## src/rtl/am2940_dma_multi.sv

```systemverilog
// am2940_dma_multi: multi-channel Am2940-style DMA address generator with round-robin arbitration.
// Ports:
//   TRANS     clock, all state updates on the rising edge
//   res       asynchronous active-low reset
//   cfg_*     channel configuration write (sel 0 addr, 1 word reg/count, 2 control, 3 ignored)
//   ch_req    per-channel level transfer requests
//   mem_ack   memory acknowledge that completes the current transfer
//   A/A_valid address of the granted channel while a transfer is in progress
//   grant     one-hot granted channel
//   ch_done   sticky per-channel termination flags, DONE is their OR
//   busy      arbiter is not idle
module am2940_dma_multi #(
   parameter int WIDTH = 8,
   parameter int NCH = 4,
   localparam int CW = $clog2(NCH)
) (
   input  logic             TRANS,
   input  logic             res,
   input  logic             cfg_we,
   input  logic [CW-1:0]    cfg_ch,
   input  logic [1:0]       cfg_sel,
   input  logic [WIDTH-1:0] cfg_data,
   input  logic [NCH-1:0]   ch_req,
   input  logic             mem_ack,
   output logic [WIDTH-1:0] A,
   output logic             A_valid,
   output logic [NCH-1:0]   grant,
   output logic [NCH-1:0]   ch_done,
   output logic             DONE,
   output logic             busy
);
   typedef enum logic {IDLE, XFER} state_t;
   state_t state_q, state_d;
   logic [WIDTH-1:0] addr_q [NCH], addr_d [NCH];
   logic [WIDTH-1:0] wreg_q [NCH], wreg_d [NCH];
   logic [WIDTH-1:0] wcnt_q [NCH], wcnt_d [NCH];
   logic [3:0]       ctrl_q [NCH], ctrl_d [NCH];
   logic [NCH-1:0]   done_q, done_d, elig;
   logic [CW-1:0]    rr_q, rr_d, gnt_q, gnt_d, idx, pick;
   logic             found, term;
   logic [1:0]       mode;
   logic [WIDTH-1:0] nadr, nwcnt;
   always_comb begin
      state_d = state_q;
      addr_d  = addr_q;
      wreg_d  = wreg_q;
      wcnt_d  = wcnt_q;
      ctrl_d  = ctrl_q;
      done_d  = done_q;
      rr_d    = rr_q;
      gnt_d   = gnt_q;
      found   = 1'b0;
      pick    = rr_q;
      idx     = rr_q;
      for (int c = 0; c < NCH; c++) elig[c] = ch_req[c] & ctrl_q[c][3] & ~done_q[c];
      // search starts just after the last winner; k = NCH wraps back onto rr itself
      for (int k = 1; k <= NCH; k++) begin
         idx = rr_q + CW'(k);
         if (!found && elig[idx]) begin
            found = 1'b1;
            pick  = idx;
         end
      end
      mode  = ctrl_q[gnt_q][1:0];
      nadr  = ctrl_q[gnt_q][2] ? addr_q[gnt_q] - 1'b1 : addr_q[gnt_q] + 1'b1;
      nwcnt = mode == 2'd1 ? wcnt_q[gnt_q] + 1'b1 : mode == 2'd2 ? wcnt_q[gnt_q] : wcnt_q[gnt_q] - 1'b1;
      term  = mode == 2'd0 ? nwcnt == '0 :
              mode == 2'd1 ? nwcnt == wreg_q[gnt_q] :
              mode == 2'd2 ? nadr == wreg_q[gnt_q] : 1'b0;
      if (state_q == IDLE && found) begin
         state_d = XFER;
         gnt_d   = pick;
         rr_d    = pick;
      end
      if (state_q == XFER && mem_ack) begin
         addr_d[gnt_q] = nadr;
         wcnt_d[gnt_q] = nwcnt;
         done_d[gnt_q] = done_q[gnt_q] | term;
         state_d       = IDLE;
      end
      // configuration is applied last so it overrides a same-edge transfer update
      if (cfg_we) begin
         if (cfg_sel == 2'd0) addr_d[cfg_ch] = cfg_data;
         if (cfg_sel == 2'd1) begin
            wreg_d[cfg_ch] = cfg_data;
            wcnt_d[cfg_ch] = ctrl_q[cfg_ch][1:0] == 2'd1 ? '0 : cfg_data;
         end
         if (cfg_sel == 2'd2) ctrl_d[cfg_ch] = cfg_data[3:0];
         done_d[cfg_ch] = 1'b0;
      end
   end
   always_ff @(posedge TRANS or negedge res) begin
      if (!res) begin
         state_q <= IDLE;
         for (int c = 0; c < NCH; c++) begin
            addr_q[c] <= '0;
            wreg_q[c] <= '0;
            wcnt_q[c] <= '0;
            ctrl_q[c] <= '0;
         end
         done_q <= '0;
         rr_q   <= CW'(NCH - 1);
         gnt_q  <= '0;
      end else begin
         state_q <= state_d;
         addr_q  <= addr_d;
         wreg_q  <= wreg_d;
         wcnt_q  <= wcnt_d;
         ctrl_q  <= ctrl_d;
         done_q  <= done_d;
         rr_q    <= rr_d;
         gnt_q   <= gnt_d;
      end
   end
   assign A_valid = state_q == XFER;
   assign busy    = state_q != IDLE;
   assign A       = A_valid ? addr_q[gnt_q] : '0;
   assign grant   = A_valid ? {{(NCH - 1){1'b0}}, 1'b1} << gnt_q : '0;
   assign ch_done = done_q;
   assign DONE    = |done_q;
endmodule
```

## config.mk

```make
export PLATFORM = asap7
export DESIGN_NAME = am2940_dma_multi
export DESIGN_NICKNAME = d
export VERILOG_FILES = /design/src/rtl/am2940_dma_multi.sv
export SDC_FILE = /design/constraint.sdc
export NUM_CORES = 1
export LEC_CHECK = 0
export ABC_AREA = 1
export BUFFER_PORTS_ARGS = -buffer_cell BUFx2_ASAP7_75t_R
export CAP_MARGIN = 20
export CORE_MARGIN = 1.2
export CORE_UTILIZATION = 55
export CORNER = TC
export DETAILED_ROUTE_END_ITERATION = 8
export GPL_ROUTABILITY_DRIVEN = 0
export PLACE_DENSITY = 0.82
export SYNTH_ARGS = -nofsm -noshare
export SYNTH_HDL_FRONTEND = slang
export SYNTH_SLANG_ARGS = --single-unit
```

## constraint.sdc

```tcl
# times in ps, capacitances in fF
create_clock -name TRANS -period 1180 [get_ports TRANS]
set_input_delay 0 -clock TRANS [delete_from_list [all_inputs] [get_ports TRANS]]
set_output_delay 0 -clock TRANS [all_outputs]
set_load 5 [all_outputs]
```

* Yosys cells after proc, flatten, opt, wreduce, memory -nomap -nowiden
Index checks and enable logic that the tools add are counted.
** Word-level totals
- Flip-flop bits (word level) :: 121
- Word-level logic and storage cells :: 153
** Operators by class
- Muxes and demuxes :: 69
- Order comparisons :: 12
- Equality and inequality tests :: 7
- Reduce and logical (&&, ||, !) cells :: 19
- Add/subtract/negate cells :: 7
- Bitwise logic cells :: 18
- Shift operators :: 1
** Operators with widths (number)
- $mux 32 :: 6
- $bwmux 32 :: 5
- $mux 8 :: 13
- $bmux 8 s2 :: 3
- $demux 8 s2 :: 2
- $lt 2x3->1 const B :: 6
- $add 8x1->8 const B :: 2
- $bmux 4 s2 :: 2
- $bwmux 16 :: 1
- $eq 8x8->1 :: 2
- $mux 1 :: 16
- $mux 4 :: 4
- $sub 8x1->8 const B :: 2
- $mux 2 :: 6
- $bmux 1 s2 :: 5
- $logic_and 1x1->1 :: 9
- $and 1x1->1 :: 8
- $demux 4 s2 :: 1
- $logic_not 8->1 :: 1
- $eq 2x1->1 const B :: 3
- $ge 3x3->1 const B :: 2
- $lt 3x1->1 const B :: 2
- $mux 3 :: 2
- $not 2->3 :: 2
- other kinds (16) :: 28

* Logic depth before layout (Yosys ltp)
Gate-level depths: netlist (run 1).
- Word-level depth :: 17
- Mapped depth :: 21
- Gate-level depth less buffers :: 18

* Worst setup path after synthesis (run 1)
Ideal clock, no wire load.
- Path type :: register to register
- Start :: register gnt_q[0]
- End :: register done_q[0], in the netlist ch_done[0]
- Library setup time :: 23.2 ps
- Path slack :: 674.6 ps
- Required time :: 1156.8 ps
- Arrival :: 482.1 ps
- Stages on the path, launching flop included :: 21
- Buffers on the path :: 4
- Cell sequence :: DFFASRHQNx1 BUFx12f BUFx12f BUFx4f NOR2x1 OAI21x1 NAND2x2 NOR2x1 OAI21x1 FAx1 BUFx2 XNOR2x2 NOR3x1 OAI21x1 NOR2x1 OAI21x1 NOR2x1 NAND2x1 OAI21x1 NOR2x2 AOI21x1
** On the way
- Longest elaborated chain between the ends :: 15
- Elaborated cells on any way between the ends :: 41
- Those cells by class :: add/sub: 4; order compare: 2; eq/ne: 4; mux: 25; bitwise: 3; reduce/logical: 3
** RTL lines
- start, declared :: line 39 : logic [CW-1:0] rr_q, rr_d, gnt_q, gnt_d, idx, pick;
- start signal, assigned :: line 112 : gnt_q <= gnt_d;
- $not 2->3 (implied by the code)
- $bmux 8 s2 (tied with other cells) :: line 65 : nadr = ctrl_q[gnt_q][2] ? addr_q[gnt_q] - 1'b1 : addr_q[gnt_q] + 1'b1;
- $mux 8 (implied by the code) (tied with other cells) (2 in series) :: line 65
- $add 8x1->8 (tied with other cells) :: line 65
- $mux 8 (on tied branches) :: line 65, 66
- $eq 8x8->1 or $mux 8 (tied branches) :: line 69, 66
- $mux 1 or $eq 8x8->1 (tied branches) :: line 69, 68
- $mux 1 :: line 68 : mode == 2'd1 ? nwcnt == wreg_q[gnt_q] :
- $mux 1 :: line 67 : term = mode == 2'd0 ? nwcnt == '0 :
- $or 1x1->1 :: line 78 : done_d[gnt_q] = done_q[gnt_q] | term;
- $bwmux 4 * :: line 78
- $mux 4 * :: line 75 : if (state_q == XFER && mem_ack) begin
- $and 4x4->4 (no source line)
- $mux 4 * :: line 82 : if (cfg_we) begin
- net done_d[0] :: line 38 : logic [NCH-1:0] done_q, done_d, elig;
- end signal, assigned :: line 110 : done_q <= done_d;
- end, declared :: line 38
Mark *: on every way through the listed nets, which the timed path passes. The rest lies on a longest branch. The select of a mux whose other input is x is not followed.
A chain may end at the register's enable or synchronous reset.

* Final worst setup path (run 1)
- Start :: register gnt_q[1]
- End :: register done_q[3], in the netlist ch_done[3]
The elaborated chain is that of the path after synthesis.

==> results of run 1 <==
-- flip-flops by register name, summed over array words and instances (netlist names) --
name	count
A_valid	1
addr_q	32
ch_done	4
ctrl_q	16
gnt_q	2
rr_q	2
wcnt_q	32
wreg_q	32
-- power breakdown --
part / total, mW / switching [mW] / internal [mW]
Clock: 0.135 / 0.0527 / 0.0820
Sequential: 0.212 / 0.0366 / 0.175
Combinational: 0.791 / 0.509 / 0.282
Total: 1.14 / 0.599 / 0.539
-- worst paths after layout --
check,start,end,slack [ps],cells past startpoint
setup / recovery,gnt_q[1],ch_done[3],394,18
hold / removal,cfg_data[2],wcnt_q[2],-0.3,5
setup reg to reg,gnt_q[1],ch_done[3],394,18
hold reg to reg,addr_q[30],addr_q[30],76,2
max in group asynchronous,res,rr_q[1],1050,7
min in group asynchronous,res,wcnt_q[10],12,7
-- stage by stage --
stage	setup WS (ps)	cells	util, %	power, mW
after floorplan	675	1160	-	0.922
after global placement	451	1269	58.6	0.981
after detailed placement	436	1269	58.6	0.990
after CTS	420	1355	62.5	1.13
after global routing	381	1356	62.5	1.18
final	394	1356	62.5	1.14
-- routing by layer --
metal	part of all wire (%)	vias to the layer above
M7	0	-
M6	0	0
M5	2.0	0
M4	16	71
M3	51	869
M2	32	5426
M1	-	3679
-- cells by family (layout without fill, tap and decap cells) --
| kind of cell | Yosys count | in the layout | synth area share (%) |
|---|---|---|---|
| and+or+nand+nor | 387 | 387 | 28.4 |
| AOI/OAI and AO/OA | 288 | 288 | 24.9 |
| buffers and inverters | 225 | 307 | 10.0 |
| DFF | 121 | 121 | 34.4 |
| xor gates and xnor gates | 17 | 17 | 2.05 |
| adders and majority gates | 1 | 1 | 0.153 |
| other | 1 | 121 | 0.0328 |
-- area by class of cell --
cell class / count / area [um^2]
clock buffers: 24 / 4.58
clock inverters: 8 / 0.685
fillers: 1197 / 89.4
inverters: 179 / 8.08
multi-input cells: 693 / 74.2
flip-flops and latches: 121 / 45.9
well taps: 114 / 3.32
tie cells: 121 / 5.29
repair buffers: 96 / 7.16
-- critical path, cell delays in order, from the launching register on --
cell,delay [ps]
DFFASRHQNx1,55
BUFx3,53
INVx3,74
NOR2x1,82
AOI22x1,45
NAND2x2,29
OAI21x1,35
FAx1,149
XNOR2x2,56
NOR3x1,15
OAI21x1,15
NOR2x1,15
OAI21x1,14
NOR2x1,13
NAND2x1,10
OAI21x1,17
NOR2x2,22
AOI21x1,17
BUFx2,20
-- cells in the final DEF (no fill, tap or decap), types with 2 or more instances in the layout --
cell type    synthesis  layout
AOI221x1             3       3
INVx3                2       4
XNOR2x2              2       2
INVx4                0       5
DFFASRHQNx1        121     121
NAND2x2             15      15
AO221x1             42      42
NOR3x1               7       7
AOI22x1             15      15
NOR2x1             176     176
NAND2x1             73      73
BUFx10               0      19
OA21x2               5       5
XOR2x2              14      14
AND2x2              47      47
OAI22x1              3       3
TIEHIx1              1     121
AO32x1              24      24
BUFx2               28      92
AO22x1              10      10
OAI21x1             49      49
NAND3x1             22      22
INVx2                6       6
BUFx8                0       4
OR3x1                7       7
AO21x1              86      86
NOR2x2              12      12
AND3x1              22      22
BUFx3                4       4
INVx1              170     170
AOI21x1             48      48
==> results.toml, run 1 <==
[job]
cap_violations = 0

[logic_synthesis]
synth.area.top_cells = "DFFASRHQNx1 34%, NOR2x1 12%, AO21x1 5.6%"
ys_ff_latch = 121
synth_top_flop_cell = "DFFASRHQNx1"
synth_area_per_cell_um2 = 0.128
synth_largest_area_cell = "DFFASRHQNx1"
synth_cells = 1040
ys_seq_area_share_pct = 34.4
yosysTopAreaCellShare_pct = 34.4
yosysWarnings = 1
synth_commonest_cells = "176 x NOR2x1, 170 x INVx1, 121 x DFFASRHQNx1"
yosys.cell_types.count = 43
ys_async_sr_fraction_pct = 100
yosys.cell_count.top_type = "NOR2x1"
syn_area_um2 = 133

[floorplan]
core_area_um2 = 239
die_height_um = 18.0
die-area_um2 = 323
initial_utilization_pct = 56.0
num_rows = 57
dieWidth_um = 18.0
pin_count = 39

[cts]
clk_pin_slew_ps = 14
cts_hold_buf = 54
insertion_delay_ps = 85
cts_inserted_buffers = 17
cts_tree = "built"
clockBufferDepth = 2
root_buffer = "BUFx4"
cts_setup_buffers = 0
h-tree-depth = 4
numClockSinks = 121

[global_routing]
use_m4_pct = 3.17
grt.overflow.total = 0
grt_pass1_vias = 9061
grt_max_degree = 73
grt_first_pass_wirelength_mm = 4.77
grtUsagem3_pct = 23.7
grtUsageTotal_pct = 11.6
grt-busiest-layer = "M2"
grtUsagem2_pct = 27.5

[outcome]
failed_checks = "negative hold slack"
outcome = "finished with violations"

[finish]
drive_above_1_share_pct = 19.2
areaGrowthSynthToFinish_pct = 11.8
fin_area_um2 = 149
fin_nets = 1250
num_antenna_cells = 0

[timing]
timing.slew.headroom_pct = 25.1
finalHoldViolations = 2
slew_violations = 0
holdWs_ps = -0.317
rsz0062_at_grt = "no"
timing.fmax_mhz = 1270
worst-slew-pin-transition_ps = 240
finalCritPeriodShare_pct = 66.6
period_needed_ps = 786
setup_viol = 0
final.setup_skew_ps = 5.42
tns_ps = 0

[setup_path]
worst-endpoint-required_ps = 1245
cp-start-kind = "register"
cp_max_fo = 25
cp-end-kind = "register"
cp.arrival_ps = 850
criticalPathCategory = "register to register"

[placed_design]
dpl.hpwl_mm = 2.19
numPortBuffers = 38
dpl_cell_area_um2 = 140

[detailed_routing]
avgViaCountPerCell = 7.41
dr.pass1.iters = 4
wl_m4_um = 482
post-route-drc-count = 0
vias = 10000
antenna_left = 0
avgRoutedWirePerCell_um = 2.24
drtIter0Drc = 288
wl_mm = 3.04
wl_m2_um = 957
wl_m3_mm = 1.54

[power_and_ir_drop]
ir_drop_v = 0.00309
p_leak_nw = 95.1
powerDensity_mw_per_mm2 = 7630

[hold_path]
hold_path.class = "input pin to register"
(Power assumes the default switching activity.)
==> run 2, diff against run 1 <==
--- a/config.mk
+++ b/config.mk
@@ -13,7 +13,7 @@
 export CORNER = TC
 export DETAILED_ROUTE_END_ITERATION = 8
 export GPL_ROUTABILITY_DRIVEN = 0
-export PLACE_DENSITY = 0.82
+export PLACE_DENSITY = 0.85
 export SYNTH_ARGS = -nofsm -noshare
 export SYNTH_HDL_FRONTEND = slang
 export SYNTH_SLANG_ARGS = --single-unit
==> constraint.sdc (replaced) <==
# times in ps, capacitances in fF
create_clock -name TRANS -period 680 [get_ports TRANS]
set_input_delay 0 -clock TRANS [delete_from_list [all_inputs] [get_ports TRANS]]
set_output_delay 0 -clock TRANS [all_outputs]
set_load 5 [all_outputs]
==> results.toml, run 2 (same netlist as run 1, synthesis figures left out) <==
[floorplan]
initial_utilization_pct = 56.0
die_height_um = 18.0
num_rows = 57
dieWidth_um = 18.0
die-area_um2 = 323
pin_count = 39
core_area_um2 = 239

[global_routing]
grt_first_pass_wirelength_mm = 4.75
grt_max_degree = 69
grtUsageTotal_pct = 11.6
grt_pass1_vias = 9176
grt.overflow.total = 0

[finish]
areaGrowthSynthToFinish_pct = 12.1
fin_nets = 1253
instances_no_fill = 1359
drive_above_1_share_pct = 19.4
fill_cells = 1155
multi_input_area_um2 = 74.2
num_antenna_cells = 0
layout_commonest_cell = "NOR2x1"
final_cell_mix = "176 x NOR2x1, 170 x INVx1, 121 x DFFASRHQNx1, 121 x TIEHIx1, 91 x BUFx2"
reg_top3 = "addr_q: 32 flops, wcnt_q: 32 flops, wreg_q: 32 flops"
final-seq-area_um2 = 45.9
final_core_util_pct = 62.7

[setup_path]
timing.rr.start = "gnt_q[0]"
cp_slowest_cell = "FAx1"
crit_chain = "BUFx6f > NOR2x1 > AOI22x1 > NAND2x2 > OAI21x1 > FAx1 > XNOR2x2 > NOR3x1 > OAI21x1 > NOR2x1 > OAI21x1 > NOR2x1 > NAND2x1 > OAI21x1 > NOR2x2 > AOI21x1 > BUFx2"
critPathCapture = "ch_done[1]"
cp.depth = 17
worst-endpoint-required_ps = 745
criticalPathCategory = "register to register"
crit_start = "gnt_q[0]"
max_stage_delay_ps = 143
cp-start-kind = "register"
cp.arrival_ps = 706
rrSetupSlack_ps = 39
r2r_cells = 17
cp-end-kind = "register"
crit_family = "adder cells"
cp_max_fo = 42
r2r_end = "ch_done[1]"
cp_num_buf_inv = 2
cpMostUsedCell = "OAI21x1"

[timing]
final.setup_skew_ps = 6.72
period_needed_ps = 641
timing.fmax_mhz = 1560
tns_ps = 0
finalHoldViolations = 0
setup_viol = 0
worst-slew-pin-transition_ps = 262
timing.slew.headroom_pct = 18.0
finalCritPeriodShare_pct = 94.2
slew_violations = 0
rsz0062_at_grt = "no"

[detailed_routing]
drtIter0Drc = 255
wl_m4_um = 450
wl_mm = 3.05
avgViaCountPerCell = 7.42
wl_m3_mm = 1.54
avgRoutedWirePerCell_um = 2.24
antenna_left = 0
wl_m2_um = 984
post-route-drc-count = 0
dr.pass1.iters = 4
vias = 10100

[cts]
cts_setup_buffers = 0
root_buffer = "BUFx4"
clockBufferDepth = 2
numClockSinks = 121
cts_tree = "built"
insertion_delay_ps = 86
cts_inserted_buffers = 17
h-tree-depth = 4
clk_pin_slew_ps = 15

[job]
cap_violations = 0

[placed_design]
placed_cells = 1274
dpl.hpwl_mm = 2.14
numPortBuffers = 38

[hold_path]
hold_path.class = "input pin to register"
min_path_cells = 5

[outcome]
outcome = "finished clean"

[power_and_ir_drop]
p_leak_nw = 95.9
p_total_mw = 1.99
ir_drop_v = 0.00392
powerDensity_mw_per_mm2 = 13300
run 2: cell count changes in the layout (fill, tap and decap cells not counted), sizes merged:
cell / delta
BUF: +4
INV: -1
run 2: power by group:
part / switching [mW] / internal (mW) / total [mW]
clock network: 0.0938 / 0.149 / 0.243
logic: 0.887 / 0.495 / 1.38
registers: 0.0583 / 0.304 / 0.362
total: 1.04 / 0.947 / 1.99
run 2: worst min path at each step:
stage / slack, ps / startpoint / to
final: 2 / cfg_data[0] / wcnt_q[8]
after global routing: 0.7 / cfg_data[2] / wcnt_q[10]
after CTS: 0.7 / cfg_data[2] / wcnt_q[10]
after detailed placement: 29 / res / wcnt_q[19]
after global placement: 30 / res / wcnt_q[19]
after floorplan: -27 / res / rr_q[0]
run 2: worst min-delay path, stage by stage:
cell and delay, ps:
BUFx2 15, BUFx2 17, BUFx2 21, AND2x2 24, AO221x1 24
run 2: cell type report:
class	instances	share of cell area, %
clock buffer	25	3.22
clock inverter	7	0.409
inverter	179	5.40
multi-input combinational	693	49.6
sequential	121	30.7
tap	114	2.22
tie	121	3.54
timing repair buffer	99	4.99
run 2: repair_timing:
action / in CTS / in global routing
resized for setup: 0 / 0
hold buffers: 53 / 0
hold endpoints to repair: 170 / 0
run 2: metal layers:
layer	track usage (%)	part of all wire, %	vias up
M1	-	-	3686
M2	27.3	32	5491
M4	2.87	15	71
M7	0	0	-
M6	0.403	0.36	0
M5	2.41	2.0	2
M3	23.8	50	830
run 2: metrics by stage:
step,worst slack (ps),hold WS (ps),area (um^2)
detailed placement,71.5,28.8,140
finish,39.1,2.20,150
global placement,77.7,29.6,140
CTS,52.5,0.708,150
global route,22.1,0.724,150
floorplan,175,-26.7,139
==> run 3, diff against run 2 <==
--- a/config.mk
+++ b/config.mk
@@ -13,7 +13,7 @@
 export CORNER = TC
 export DETAILED_ROUTE_END_ITERATION = 8
 export GPL_ROUTABILITY_DRIVEN = 0
-export PLACE_DENSITY = 0.85
+export PLACE_DENSITY = 0.75
 export SYNTH_ARGS = -nofsm -noshare
 export SYNTH_HDL_FRONTEND = slang
 export SYNTH_SLANG_ARGS = --single-unit
==> results.toml, run 3 (same netlist as run 1, synthesis figures left out) <==
[floorplan]
core_area_um2 = 239
num_rows = 57
die_height_um = 18.0
dieWidth_um = 18.0
initial_utilization_pct = 56.0
pin_count = 39
die-area_um2 = 323

[timing]
finalCritPeriodShare_pct = 93.9
timing.slew.headroom_pct = 20.5
worst-slew-pin-transition_ps = 255
timing.final.ws_setup_ps = 41.5
timing.fmax_mhz = 1570
setup_viol = 0
holdWs_ps = 4.65
final.setup_skew_ps = 5.76
rsz0062_at_grt = "no"
slew_violations = 0
tns_ps = 0
finalHoldViolations = 0
period_needed_ps = 639

[detailed_routing]
vias = 10100
top_layer_used = "M5"
avgViaCountPerCell = 7.43
wl_m3_mm = 1.51
wl_m4_um = 461
post-route-drc-count = 0
avgRoutedWirePerCell_um = 2.29
wl_m2_mm = 1.09
drtIter0Drc = 359
antenna_left = 0
dr.pass1.iters = 4
wl_mm = 3.12

[global_routing]
grt.overflow.total = 0
grt_pass1_vias = 9143
grt_max_degree = 43
grtUsageTotal_pct = 11.9
grt_first_pass_wirelength_mm = 4.87

[power_and_ir_drop]
powerDensity_mw_per_mm2 = 13100
p_leak_nw = 96.9
ir_drop_v = 0.00546

[cts]
cts-resized-gates = 0
root_buffer = "BUFx4"
cts_tree = "built"
numClockSinks = 121
insertion_delay_ps = 84
cts_inserted_buffers = 17
clk_pin_slew_ps = 15
clockBufferDepth = 2
h-tree-depth = 4

[finish]
drive_above_1_share_pct = 19.6
num_antenna_cells = 0
final_core_util_pct = 63.0
reg_top3 = "addr_q: 32 flops, wcnt_q: 32 flops, wreg_q: 32 flops"
fin_area_um2 = 150
areaGrowthSynthToFinish_pct = 12.6
final_cell_mix = "176 x NOR2x1, 170 x INVx1, 121 x DFFASRHQNx1, 121 x TIEHIx1, 92 x BUFx2"
fin_nets = 1257
layout_commonest_cell = "NOR2x1"

[setup_path]
cp-end-kind = "register"
cp-start-kind = "register"
cp.arrival_ps = 702
rrSetupSlack_ps = 41
criticalPathCategory = "register to register"
timing.rr.start = "gnt_q[0]"
cp_max_fo = 42
r2r_cells = 17
worst-endpoint-required_ps = 743
r2r_end = "ch_done[3]"

[placed_design]
place_ws_ps = 63.6
dpl.hpwl_mm = 2.19
numPortBuffers = 38
dpl_cell_area_um2 = 141

[outcome]
outcome = "finished clean"

[job]
cap_violations = 0

[hold_path]
hold_path_end = "ctrl_q[13]"
min_path_cells = 5
hold_path.class = "input pin to register"
hold_path.startpoint = "cfg_ch[0]"
==> run 3: cell types whose count changed in the layout (fill, tap and decap cells not counted), sizes merged <==
cell  previous run  this run
INV            186       184
BUF            124       129
==> run 3: worst max-delay path, cell delays in order, from the launching register on <==
cell	delay, ps
DFFASRHQNx1	83
BUFx6f	53
NOR2x1	33
AOI22x1	28
NAND2x2	24
OAI21x1	33
FAx1	150
XNOR2x2	53
NOR3x1	14
OAI21x1	14
NOR2x1	14
OAI21x1	13
NOR2x1	12
NAND2x1	11
OAI21x1	17
NOR2x2	21
AOI21x1	14
BUFx2	19
==> run 3: power by group <==
part           leakage, nW  switching [mW]  internal (mW)  total, mW
combinational         69.0           0.878          0.496       1.37
clock                 7.38          0.0875          0.145      0.232
sequential            20.6          0.0583          0.304      0.362
==> run 3: layout make-up <==
class	instances	area (um^2)
fill	1248	88.3
multi-input combinational	693	74.2
sequential	121	45.9
timing repair buffer	103	8.34
inverter	179	8.08
tie	121	5.29
clock buffer	26	4.80
tap	114	3.32
clock inverter	5	0.379
==> run 3: worst max path at each step <==
stage | startpoint | end | depth (start not counted)
2_1_floorplan | gnt_q[0] | ch_done[0] | 20
3_3_place_gp | gnt_q[0] | ch_done[2] | 16
3_5_place_dp | gnt_q[0] | ch_done[1] | 16
4_1_cts | gnt_q[0] | ch_done[3] | 17
5_1_grt | gnt_q[0] | ch_done[3] | 17
6_report | gnt_q[0] | ch_done[3] | 17
==> run 3: routing by layer <==
| metal | track usage (%) | vias up |
|---|---|---|
| M4 | 2.72 | 56 |
| M1 | - | 3693 |
| M7 | 0 | - |
| M6 | 0 | 0 |
| M3 | 23.8 | 802 |
| M2 | 29.6 | 5567 |
| M5 | 2.23 | 0 |
==> run 3: timing repair <==
action,CTS,global route
hold buffers,53,0
endpoints found under the hold margin,238,0
setup buffers,0,0
endpoints found under the setup margin,0,0
==> run 3: through the flow <==
stage	power, mW	cells
floorplan	1.60	1160
global placement	1.70	1276
detailed placement	1.71	1278
CTS	1.96	1362
global route	2.04	1362
finish	1.97	1362
